**config.mk**
```make
export PLATFORM = asap7
export DESIGN_NAME = keypad_scanner
export DESIGN_NICKNAME = d
export VERILOG_FILES = /design/src/rtl/keypad_scanner.sv
export SDC_FILE = /design/constraint.sdc
export NUM_CORES = 1
export LEC_CHECK = 0
export BUFFER_PORTS_ARGS = -buffer_cell BUFx3_ASAP7_75t_R
export CORE_ASPECT_RATIO = 0.7
export CORE_MARGIN = 2
export CORE_UTILIZATION = 25
export CORNER = BC
export DETAILED_ROUTE_END_ITERATION = 10
export PLACE_DENSITY = 0.43
export REMOVE_ABC_BUFFERS = 1
export SLEW_MARGIN = 0
export SYNTH_ARGS = -nofsm -noshare
export SYNTH_HDL_FRONTEND = slang
export SYNTH_SLANG_ARGS = --single-unit
```
**constraint.sdc**
```tcl
# times in ps, capacitances in fF
create_clock -name clock -period 200 [get_ports clock]
set_input_delay 10 -clock clock [delete_from_list [all_inputs] [get_ports clock]]
set_output_delay 10 -clock clock [all_outputs]
set_load 0.5 [all_outputs]
```
**src/rtl/keypad_scanner.sv**
```systemverilog
// Purpose: scans a 4x3 active-low keypad, debounces presses and releases, emits one code per press.
// Latency: pulse at most 3*SCAN_DIV + DEBOUNCE_CYCLES + 4 cycles after a row goes low.
// Backpressure: none; pulses are fire-and-forget and a held key never repeats.
module keypad_scanner #(
    parameter int SCAN_DIV        = 256,
    parameter int DEBOUNCE_CYCLES = 1024
) (
    input  logic       clock,
    input  logic       reset,
    input  logic [3:0] row_in,
    output logic [2:0] col_out,
    output logic [3:0] key,
    output logic       shift,
    output logic       cmd_star,
    output logic       cmd_hash,
    output logic       key_held
);
    localparam int DIV_W = $clog2(SCAN_DIV);
    localparam int DB_W  = $clog2(DEBOUNCE_CYCLES);
    localparam logic [DIV_W-1:0] DIV_LAST = DIV_W'(SCAN_DIV - 1);
    localparam logic [DB_W-1:0]  DB_LAST  = DB_W'(DEBOUNCE_CYCLES - 1);

    typedef enum logic [1:0] {
        S_SCAN,
        S_DEBOUNCE,
        S_EMIT,
        S_WAIT_RELEASE
    } state_t;

    state_t           r_state, w_state_nxt;
    logic [3:0]       r_sync1, r_rs;
    logic [1:0]       r_col, w_col_nxt, w_col_inc;
    logic [DIV_W-1:0] r_div_cnt, w_div_cnt_nxt;
    logic [DB_W-1:0]  r_db_cnt, w_db_cnt_nxt;
    logic [3:0]       r_cap, w_cap_nxt;
    logic [3:0]       r_key, w_key_nxt;
    logic             r_shift, w_shift_nxt;
    logic             r_star, w_star_nxt;
    logic             r_hash, w_hash_nxt;
    logic             r_held, w_held_nxt;
    logic [3:0]       w_low;
    logic             w_one_low;
    logic [1:0]       w_row;
    logic [3:0]       w_code;

    // Two-flop synchronizer; idle rows read as all-high.
    always_ff @(posedge clock or posedge reset) begin
        if (reset) begin
            r_sync1 <= 4'hF;
            r_rs    <= 4'hF;
        end else begin
            r_sync1 <= row_in;
            r_rs    <= r_sync1;
        end
    end

    // A valid press pulls exactly one row low; more than one is a ghost or multi-press.
    assign w_low     = ~r_rs;
    assign w_one_low = (w_low != 4'd0) && ((w_low & (w_low - 4'd1)) == 4'd0);
    assign w_col_inc = (r_col == 2'd2) ? 2'd0 : r_col + 2'd1;

    // Decode the captured row pattern and held column into the key code.
    always_comb begin
        w_row  = 2'd0;
        w_code = 4'h0;
        case (r_cap)
            4'b1110: w_row = 2'd0;
            4'b1101: w_row = 2'd1;
            4'b1011: w_row = 2'd2;
            4'b0111: w_row = 2'd3;
            default: w_row = 2'd0;
        endcase
        case ({w_row, r_col})
            4'b00_00: w_code = 4'h1;
            4'b00_01: w_code = 4'h2;
            4'b00_10: w_code = 4'h3;
            4'b01_00: w_code = 4'h4;
            4'b01_01: w_code = 4'h5;
            4'b01_10: w_code = 4'h6;
            4'b10_00: w_code = 4'h7;
            4'b10_01: w_code = 4'h8;
            4'b10_10: w_code = 4'h9;
            4'b11_00: w_code = 4'hA;
            4'b11_01: w_code = 4'h0;
            4'b11_10: w_code = 4'hB;
            default:  w_code = 4'h0;
        endcase
    end

    // Drive exactly one column low; the unused index falls back to column 0.
    always_comb begin
        case (r_col)
            2'd1:    col_out = 3'b101;
            2'd2:    col_out = 3'b011;
            default: col_out = 3'b110;
        endcase
    end

    // Next-state and next-output logic for scan, debounce, emit and release tracking.
    always_comb begin
        w_state_nxt   = r_state;
        w_col_nxt     = r_col;
        w_div_cnt_nxt = r_div_cnt;
        w_db_cnt_nxt  = r_db_cnt;
        w_cap_nxt     = r_cap;
        w_key_nxt     = r_key;
        w_shift_nxt   = 1'b0;
        w_star_nxt    = 1'b0;
        w_hash_nxt    = 1'b0;
        w_held_nxt    = r_held;
        case (r_state)
            S_SCAN: begin
                if (r_div_cnt == DIV_LAST) begin
                    w_div_cnt_nxt = '0;
                    if (w_one_low) begin
                        // Column stays put so the debounce watches the same key.
                        w_cap_nxt    = r_rs;
                        w_db_cnt_nxt = '0;
                        w_state_nxt  = S_DEBOUNCE;
                    end else begin
                        w_col_nxt = w_col_inc;
                    end
                end else begin
                    w_div_cnt_nxt = r_div_cnt + DIV_W'(1);
                end
            end
            S_DEBOUNCE: begin
                if (r_rs == r_cap) begin
                    if (r_db_cnt == DB_LAST) begin
                        w_db_cnt_nxt = '0;
                        w_state_nxt  = S_EMIT;
                    end else begin
                        w_db_cnt_nxt = r_db_cnt + DB_W'(1);
                    end
                end else begin
                    w_db_cnt_nxt = '0;
                    w_col_nxt    = w_col_inc;
                    w_state_nxt  = S_SCAN;
                end
            end
            S_EMIT: begin
                w_key_nxt    = w_code;
                w_shift_nxt  = (w_code < 4'hA);
                w_star_nxt   = (w_code == 4'hA);
                w_hash_nxt   = (w_code == 4'hB);
                w_held_nxt   = 1'b1;
                w_db_cnt_nxt = '0;
                w_state_nxt  = S_WAIT_RELEASE;
            end
            S_WAIT_RELEASE: begin
                if (r_rs == 4'hF) begin
                    if (r_db_cnt == DB_LAST) begin
                        w_db_cnt_nxt = '0;
                        w_held_nxt   = 1'b0;
                        w_col_nxt    = w_col_inc;
                        w_state_nxt  = S_SCAN;
                    end else begin
                        w_db_cnt_nxt = r_db_cnt + DB_W'(1);
                    end
                end else begin
                    w_db_cnt_nxt = '0;
                end
            end
            default: w_state_nxt = S_SCAN;
        endcase
    end

    // State and output registers.
    always_ff @(posedge clock or posedge reset) begin
        if (reset) begin
            r_state   <= S_SCAN;
            r_col     <= 2'd0;
            r_div_cnt <= '0;
            r_db_cnt  <= '0;
            r_cap     <= 4'hF;
            r_key     <= 4'h0;
            r_shift   <= 1'b0;
            r_star    <= 1'b0;
            r_hash    <= 1'b0;
            r_held    <= 1'b0;
        end else begin
            r_state   <= w_state_nxt;
            r_col     <= w_col_nxt;
            r_div_cnt <= w_div_cnt_nxt;
            r_db_cnt  <= w_db_cnt_nxt;
            r_cap     <= w_cap_nxt;
            r_key     <= w_key_nxt;
            r_shift   <= w_shift_nxt;
            r_star    <= w_star_nxt;
            r_hash    <= w_hash_nxt;
            r_held    <= w_held_nxt;
        end
    end

    assign key      = r_key;
    assign shift    = r_shift;
    assign cmd_star = r_star;
    assign cmd_hash = r_hash;
    assign key_held = r_held;

endmodule

```
After elaboration in Yosys (flattened, before gate mapping):

Memory sizes are Yosys's and may differ from the RTL's.
Index checks and enable logic that the tools add are counted.

* flip-flop bits (word level): 42
* memory bits (read-only): 64
* bits of input ports: 6
* output and inout bits: 11
* logic and storage cells: 81
* memories: 1

Memory list
* (no name shown): words 16, width 4, read ports 1, clocked after memory_dff 0, write ports 0, line 73 `case ({w_row, r_col})`

* add/subtract/negate cells: 4
* order comparisons: 1
* eq/ne operators: 21
* muxes and demuxes: 29
* bitwise gates (word level): 2
* reduce and logical (&&, ||, !) cells: 11

Operator list (count)
* $mux W10: 5
* $pmux W10 S4: 1
* $mux W2: 12
* $eq A4 B4 Y1 const B: 5
* $ne A2 B2 Y1 const B: 6
* $pmux W2 S3: 2
* $add A10 B1 Y10 const B: 1
* $eq A10 B10 Y1 const B: 1
* $add A8 B1 Y8 const B: 1
* $eq A8 B8 Y1 const B: 1
* $mux W8: 1
* $pmux W2 S4: 1
* $eq A2 B2 Y1 const B: 3
* $pmux W3 S2: 1
* $reduce_and A3 Y1: 2
* $reduce_and A6 Y1: 1
* $mux W1: 5
* $reduce_and A5 Y1: 1
* $and A4 B4 Y4: 1
* $eq A2 B1 Y1 const B: 2
* $eq A4 B3 Y1 const B: 1
* $eq A4 B4 Y1: 1
* $logic_not A4 Y1: 1
* $lt A4 B4 Y1 const B: 1
* other kinds (11): 11

Depth between registers and ports, before layout:

Gate-level depths: netlist of the first run.

* word-level depth: 8
* gate-level depth with buffers: 8
* mapped depth without buffers: 6

Worst setup path after synthesis of the first run:

No wires, ideal clock.

* kind: reg-to-reg
* start: register r_db_cnt[0]
* end: register r_col[1]
* setup time: 14.7 ps
* data arrival time: 215.3 ps
* data required time: 185.3 ps
* slack: -30.0 ps
* stages on the path, launching flop included: 7
* buffers on the path: 0
* clock period less this slack: 230.0 ps
* cells stage by stage: DFFASRHQNx1 -> OR4x2 -> OR4x2 -> AO221x1 -> OR4x1 -> NOR2x1 -> AO21x2

* longest elaborated chain between the ends: 3

RTL lines
* start, declared: line 34 `logic [DB_W-1:0] r_db_cnt, w_db_cnt_nxt;`
* start signal, assigned: line 185 `r_db_cnt <= w_db_cnt_nxt;`
* $eq A10 B10 Y1: line 152 `if (r_db_cnt == DB_LAST) begin`
* $ne A2 B2 Y1 (no source line)
* $reduce_and A6 Y1 (no source line)
* end signal, assigned: line 183 `r_col <= w_col_nxt;`
* end, declared: line 32 `logic [1:0] r_col, w_col_nxt, w_col_inc;`

No other way between the ends.
A chain may end at the register's enable or synchronous reset.

Final worst setup path of the first run:

* start: register r_db_cnt[3]
* end: register r_col[1]

The elaborated chain is that of the path after synthesis.

==> summary.md, run 1 <==
| Metric | Value |
|---|---|
| Yosys reg bits | `42` |
| Via count | `roughly 2.3k` |
| Slew HR | `around 60%` |
| Post-route DRC violation count | `0` |
| Hold_ws | `4.713 ps` |
| Ys Warns | `1` |
| Layout overhead on the synthesized area | `32.76%` |
| Most common cell after layout, fill and taps aside | `BUFx3` |
| Clk pin slew, worst setup/hold paths | `~20 ps` |
| Placer congestion estimate | `between 0.5 and 0.6` |
| Minimum clock period after layout | `213.0 ps` |
| Worst EP required | `approximately 230 ps` |
| Fillers | `roughly 630` |
| Setup slack after layout | `-12.98 ps` |
| Row cnt | `34` |
| CP max stage cell | `DFFASRHQNx1` |
| Commonest register cell after synthesis | `DFFASRHQNx1` |
| CP cell instances | `OR4x2, OR4x2, AO221x1, OR4x1, NOR2x1, AO21x2` |
| CTS tree | `done` |
| Transition time of the tightest slew-check pin | `approximately 130 ps` |
| Post-DP Area | `40.04 um^2` |
| Pre-CTS setup slack | `-10.40 ps` |
| Vias in the first global route | `2081` |
| Largest net degree at the start of global routing | `18` |
| I/O Pins | `17` |
| Crit Path Max Fanout | `4` |
| Final Setup Violations | `8` |
| Slew Viols, Final | `0` |
| Startpoint Class | `flop` |
| CTS sink cnt | `between 40 and 50` |
| Final net count | `about 340` |
| Register area | `15.92 um^2` |
| Syn Area/Cell | `about 0.15 um^2` |
| Failing checks | `negative setup slack` |
| Clk Tree Root Cell | `BUFx4` |
| FFs w/ async S/R, synth | `100.0%` |
| Dpl cells | `between 300 and 400` |
| Post-route ant nets | `0` |
| Placed wire-length estimate | `around 460 um` |
| Worst Skew | `between 2 and 3 ps` |
| Die width | `17.52 um` |
| Worst Path Arrival | `243 ps` |
| Non-filler cells, final | `~400` |
| Register area share after synthesis | `49.75%` |
| Status | `finished with violations` |
| Distinct cells, synth | `31` |
| Cell taking the most area after synthesis | `DFFASRHQNx1` |
| Clock buffer count from CTS | `5` |
| Initial DRC count | `40` |
| Leading cell types in the layout, fill and taps excluded | `BUFx3 (55), DFFASRHQNx1 (42), TIEHIx1 (42)` |
| Hold Crit Class | `in2async` |
| Top-area cell type share of the netlist area | `between 40% and 50%` |
| Pre-antenna DRT Iters | `2` |
| Htree depth | `2` |
| Wire per inst | `1.526 um` |
| Die Area | `roughly 240 um^2` |
| Fmax | `about 4.7 GHz` |
| Final Instance Area | `roughly 42 um^2` |
| Critical path endpoint category | `flop` |
| Synth Instances | `approximately 220` |
| RSZ-0062 raised after global routing | `true` |
| CP peak stage delay | `between 40 and 50 ps` |
| Hold Fails Final Rpt | `0` |
| Max VDD drop | `3.514 mV` |
| Cell mode on critical path | `OR4x2` |
| Post-route clock period utilization | `106.5%` |
| Area contributors post-synth | `DFFASRHQNx1 (50%), INVx1 (5.1%), OA21x2 (4.1%)` |
| Maxcap violations | `0` |
| Die Y | `about 13 um` |
| # diodes | `0` |
| Tot GR Track Use | `3.346%` |
| Share of cells above drive strength 1 | `40.24%` |
| Mapped Area | `32.00 um^2` |
| Initial core utilization | `between 20% and 30%` |
| Global-route wire length before repair | `around 1000 um` |
| Port bufs | `16` |
| LEAKAGE | `24.59 nW` |
| PwrDens | `10050 nW/um^2` |
| Crit Path Class | `reg2reg` |
| Vias/cell | `between 5 and 6` |
| Multi-input gate area | `around 14 um^2` |
| Max clock buf depth | `2` |
| Core area | `~120 um^2` |
| Clk Latency, worst-skew pair | `around 44 ps` |
| Final Routed Wirelength | `612 um` |
| Remaining Overflow, GRT | `0` |
[repair_timing]
item / CTS / global route
gates resized for setup: 2 / 3
endpoints found under the setup margin: 18 / 14
hold endpoints to repair: 7 / 0
hold buffers: 17 / 0
pin swaps: 9 / 8
setup buffers: 3 / 1
[cells by family after synthesis]
group / Yosys count / share of synthesized area (%)
and+or+nand+nor: 68 / 19.77
buffers and inverters: 45 / 6.879
AOI/OAI and AO/OA: 52 / 18.45
xor gates and xnor gates: 10 / 5.011
DFF: 42 / 49.75
other: 1 / 0.1367
[layer usage]
metal  vias up  track usage [%]  wire length (um)  part of all wire (%)
M4          11            1.430                33                   5.4
M7           -                0                 0                     0
M1         912                -                 -                     -
M2        1280            8.471               300                    49
M6           0                0                 0                     0
M3          55            5.865               271                    44
M5           0           0.5889                 6                  0.98
[path summary, 6_finish.rpt]
check                           slack [ps]        start           end  cells after the start
worst max register to register         -13  r_db_cnt[3]      r_col[1]                      6
worst min-delay path                     5        reset  r_div_cnt[7]                      3
min in group clock                      10    row_in[1]    r_sync1[1]                      5
worst max-delay path                   -13  r_db_cnt[3]      r_col[1]                      6
worst min register to register          31   r_sync1[3]       r_rs[3]                      1
max in group asynchronous              126        reset         shift                      4
[cell usage after synthesis, types with 5 or more instances]
cell,instances
OR2x2,9
OR4x1,8
OR3x1,7
DFFASRHQNx1,42
BUFx2,8
XNOR2x2,5
AND4x1,5
NAND2x1,11
XOR2x2,5
OA21x2,13
AND3x1,8
AO21x1,13
NOR2x1,10
INVx1,37
AND2x2,6
[registers in the layout (all words and copies together), names as in the netlist]
signal / count
key: 4
cmd_hash: 1
r_db_cnt: 10
cmd_star: 1
r_div_cnt: 8
r_state: 2
key_held: 1
r_sync1: 4
r_col: 2
r_cap: 4
shift: 1
r_rs: 4
[critical path, delay by kind of cell (launching register included)]
kind | cells | cell delay (ps)
simple gates | 4 | 114
flops | 1 | 46
compound gates | 2 | 39
[where the power goes]
| part | switching [mW] | internal (mW) |
|---|---|---|
| logic | 0.0241 | 0.0200 |
| clock network | 0.116 | 0.0697 |
| registers | 0.00198 | 0.195 |
| total | 0.143 | 0.285 |
[cell type report]
| cell class | instances | share of cell area [%] |
|---|---|---|
| Multi-Input combinational cell | 130 | 32.98 |
| Tie cell | 42 | 4.324 |
| Clock inverter | 3 | 0.5834 |
| Timing Repair Buffer | 74 | 14.93 |
| Clock buffer | 5 | 1.201 |
| Tap cell | 68 | 4.667 |
| Inverter | 37 | 3.844 |
| Sequential cell | 42 | 37.47 |
[metrics by stage]
step	util [%]	total power, mW	TNS (ps)
floorplan	-	0.2249	-120.4
global placement	32.44	0.2381	-42.69
detailed placement	32.44	0.2380	-64.72
CTS	34.29	0.4342	-42.81
global route	34.42	0.4466	-89.78
finish	34.42	0.4272	-44.29
Note: power is estimated with default switching activity, not from simulation.
==> inputs of run 2 (changes only) <==
--- a/config.mk
+++ b/config.mk
@@ -5,13 +5,14 @@
 export SDC_FILE = /design/constraint.sdc
 export NUM_CORES = 1
 export LEC_CHECK = 0
+export ABC_AREA = 1
 export BUFFER_PORTS_ARGS = -buffer_cell BUFx3_ASAP7_75t_R
 export CORE_ASPECT_RATIO = 0.7
 export CORE_MARGIN = 2
-export CORE_UTILIZATION = 25
+export CORE_UTILIZATION = 40
 export CORNER = BC
 export DETAILED_ROUTE_END_ITERATION = 10
-export PLACE_DENSITY = 0.43
+export PLACE_DENSITY = 0.61
 export REMOVE_ABC_BUFFERS = 1
 export SLEW_MARGIN = 0
 export SYNTH_ARGS = -nofsm -noshare
==> summary.md, run 2 <==
| Metric | Value |
|---|---|
| Status | `finished clean (was finished with violations)` |
| Maxcap violations | `0 (unchanged)` |
| Placed wire-length estimate | `465.4 um (was 461.3 um)` |
| Fmax | `5.155 GHz (was 4.695 GHz)` |
| Fillers | `469 (was 634)` |
| Minimum clock period after layout | `194.0 ps (was 213.0 ps)` |
| Worst Setup EP | `r_col[1] (unchanged)` |
| Int Power | `0.3350 mW (was 0.2846 mW)` |
| Dpl cells | `379 (was 373)` |
| Final Routed Wirelength | `585 um (was 612 um)` |
| CP startpoint | `r_state[0] (was r_db_cnt[3])` |
| Cell taking the most area after synthesis | `DFFASRHQNx1 (unchanged)` |
| Biggest regs | `r_db_cnt (10), r_div_cnt (8) (unchanged)` |
| Startpoint Class | `flop (unchanged)` |
| Share of cells above drive strength 1 | `31.12% (was 40.24%)` |
| Clk Tree Root Cell | `BUFx4 (unchanged)` |
| Yosys reg bits | `42 (unchanged)` |
| Ys Warns | `1 (unchanged)` |
| Core area | `89.22 um^2 (was 123.4 um^2)` |
| Post-route DRC violation count | `0 (unchanged)` |
| Worst EP required | `229 ps (was 230 ps)` |
| Switching power | `0.1367 mW (was 0.1426 mW)` |
| Non-filler cells, final | `405 (was 401)` |
| Clk Latency, worst-skew pair | `43 ps (was 44 ps)` |
| Comb pwr share | `10.3% (about the same)` |
| Worst Skew | `2.900 ps (was 2.998 ps)` |
| PwrDens | `10480 nW/um^2 (was 10050 nW/um^2)` |
| Leading cell types in the layout, fill and taps excluded | `INVx1 (43), DFFASRHQNx1 (42), TIEHIx1 (42) (was BUFx3 (55), DFFASRHQNx1 (42), TIEHIx1 (42))` |
| Pre-antenna DRT Iters | `2 (unchanged)` |
| Max VDD drop | `3.732 mV (was 3.514 mV)` |
| Register area share after synthesis | `43.09% (was 49.75%)` |
| Vias/cell | `5.511 (was 5.631)` |
| Mapped Area | `36.95 um^2 (was 32.00 um^2)` |
| Port bufs | `16 (unchanged)` |
| Die Area | `186.5 um^2 (was 236.0 um^2)` |
| Layout overhead on the synthesized area | `21.82% (was 32.76%)` |
| CTS tree | `done (unchanged)` |
| Critical R2R Launch | `r_state[0] (was r_db_cnt[3])` |
| Sequential power share | `42.1% (was 46.1%)` |
| Wire per inst | `1.444 um (was 1.526 um)` |
| Tot GR Track Use | `4.138% (was 3.346%)` |
| Slew Viols, Final | `0 (unchanged)` |
| Htree depth | `2 (unchanged)` |
| Syn Area/Cell | `0.1449 um^2 (was 0.1468 um^2)` |
| Transition time of the tightest slew-check pin | `133.0 ps (was 128.4 ps)` |
| Most flops, register | `r_db_cnt (unchanged)` |
| FFs w/ async S/R, synth | `100.0% (unchanged)` |
| Clock buffer count from CTS | `5 (unchanged)` |
| R2R Setup Slk | `6 ps (was -13 ps)` |
| RSZ-0062 raised after global routing | `false (was true)` |
| LEAKAGE | `24.22 nW (was 24.59 nW)` |
| # diodes | `0 (unchanged)` |
| Crit Path Class | `reg2reg (unchanged)` |
| Post-route clock period utilization | `97.00% (was 106.5%)` |
| Die width | `15.49 um (was 17.52 um)` |
| I/O Pins | `17 (unchanged)` |
| Largest net degree at the start of global routing | `19 (was 18)` |
| Remaining Overflow, GRT | `0 (unchanged)` |
| Net Sw Frac | `28.98% (was 33.37%)` |
| Post-route ant nets | `0 (unchanged)` |
| Final Setup Violations | `0 (was 8)` |
| Register area | `15.92 um^2 (unchanged)` |
| Top-area cell type share of the netlist area | `43.09% (was 49.75%)` |
| Clock share of power | `47.6% (was 43.6%)` |
| Worst Path Arrival | `223 ps (was 243 ps)` |
| CTS sink cnt | `42 (unchanged)` |
| Setup_tns | `0 ps (was -44.29 ps)` |
| Synth Instances | `255 (was 218)` |
| Most common cell after layout, fill and taps aside | `INVx1 (was BUFx3)` |
| Reg2Reg Depth | `8 (was 6)` |
| Hold Fails Final Rpt | `0 (unchanged)` |
| Max reg flops | `10 (unchanged)` |
| Initial DRC count | `57 (was 40)` |
| Post-layout util | `50.45% (was 34.42%)` |
| Die Y | `12.04 um (was 13.47 um)` |
| Crit Path Max Fanout | `9 (was 4)` |
| Area contributors post-synth | `DFFASRHQNx1 (43%), XOR2x2 (6.5%), OAI21x1 (6.3%) (was DFFASRHQNx1 (50%), INVx1 (5.1%), OA21x2 (4.1%))` |
| Commonest register cell after synthesis | `DFFASRHQNx1 (unchanged)` |
| Final net count | `352 (was 338)` |
| Initial core utilization | `41.41% (was 25.93%)` |
| Placer congestion estimate | `0.5610 (was 0.5223)` |
| Worst R2R End | `r_col[1] (unchanged)` |
| Critical path endpoint category | `flop (unchanged)` |
| Vias in the first global route | `2112 (was 2081)` |
| Most frequent cells after synthesis | `INVx1 (44), DFFASRHQNx1 (42), NOR2x1 (26) (was DFFASRHQNx1 (42), INVx1 (37), AO21x1 (13), OA21x2 (13), NAND2x1 (11))` |
| Slew HR | `58.43% (was 59.86%)` |
| Global-route wire length before repair | `1027 um (was 1022 um)` |
| Row cnt | `29 (was 34)` |
| Distinct cells, synth | `27 (was 31)` |
| Multi-input gate area | `18.52 um^2 (was 14.01 um^2)` |
| Top-count cell post-synth | `INVx1 (was DFFASRHQNx1)` |
| Max clock buf depth | `2 (unchanged)` |
| Clk pin slew, worst setup/hold paths | `19 ps (was 20 ps)` |
| Via count | `2232 (was 2258)` |
| Hold Crit Class | `in2async (unchanged)` |
-- run 2: how the worst min path moves through the flow --
stage                     slack (ps)      endpoint      start  depth (start not counted)
after CTS                          8  r_div_cnt[4]      reset                          3
final                              9  r_div_cnt[4]      reset                          3
after floorplan                 0.03    r_sync1[0]  row_in[0]                          0
after global placement            10    r_sync1[1]  row_in[1]                          1
after detailed placement          10    r_sync1[0]  row_in[0]                          1
after global routing               9    r_sync1[0]  row_in[0]                          5
-- run 2: cell type report --
cell class	instances	area share (%)
tap	58	3.758
sequential	42	35.37
inverter	50	5.313
timing repair buffer	44	8.131
clock buffer	8	2.203
multi-input combinational	161	41.14
tie	42	4.082
-- run 2: worst max-delay path: stages, from the launching register on --
cell	delay, ps
DFFASRHQNx1	50
BUFx6f	19
AND2x4	21
INVx5	8
AOI21x1	20
INVx3	17
NAND2x2	18
OAI21x1	12
NAND2x2	10
-- run 2: layer usage --
layer,global-route usage (%),vias to the layer above,wire length [um]
M1,-,937,-
M2,11.08,1219,291
M3,6.726,67,242
M4,1.584,9,42
M5,0.9101,0,8
M6,0,0,0
M7,0,-,0
-- run 2: what timing repair did --
item / 4_1_cts / 5_1_grt
setup buffers: 0 / 1
gates resized for setup: 0 / 2
endpoints found under the hold margin: 8 / 0
hold buffers: 17 / 0
endpoints found under the setup margin: 0 / 2
-- run 2: cells by family after synthesis --
family	after synthesis	synth area share, %
simple gates	88	26.09
compound gates	54	15.63
buf+inv	51	6.827
flops	42	43.09
xor+xnor	19	8.248
other cells	1	0.1184
-- run 2: power by group through the flow --
stage | sequential, mW | combinational [mW] | clock (mW)
floorplan | 0.204 | 0.0321 | 0
global placement | 0.204 | 0.0398 | 0
detailed placement | 0.204 | 0.0403 | 0
CTS | 0.199 | 0.0474 | 0.228
global route | 0.198 | 0.0518 | 0.239
finish | 0.199 | 0.0486 | 0.225
-- run 2: per-stage QoR --
stage               worst slack [ps]  hold WS, ps  area, um^2  power [mW]
floorplan                      14.53      0.02820       38.59      0.2362
detailed placement             10.76        10.31       42.62      0.2447
global route                 0.03661        9.240       45.01      0.4889
finish                         5.995        9.106       45.01      0.4717
global placement               13.75        10.23       42.62      0.2441
CTS                            7.698        7.827       44.85      0.4744
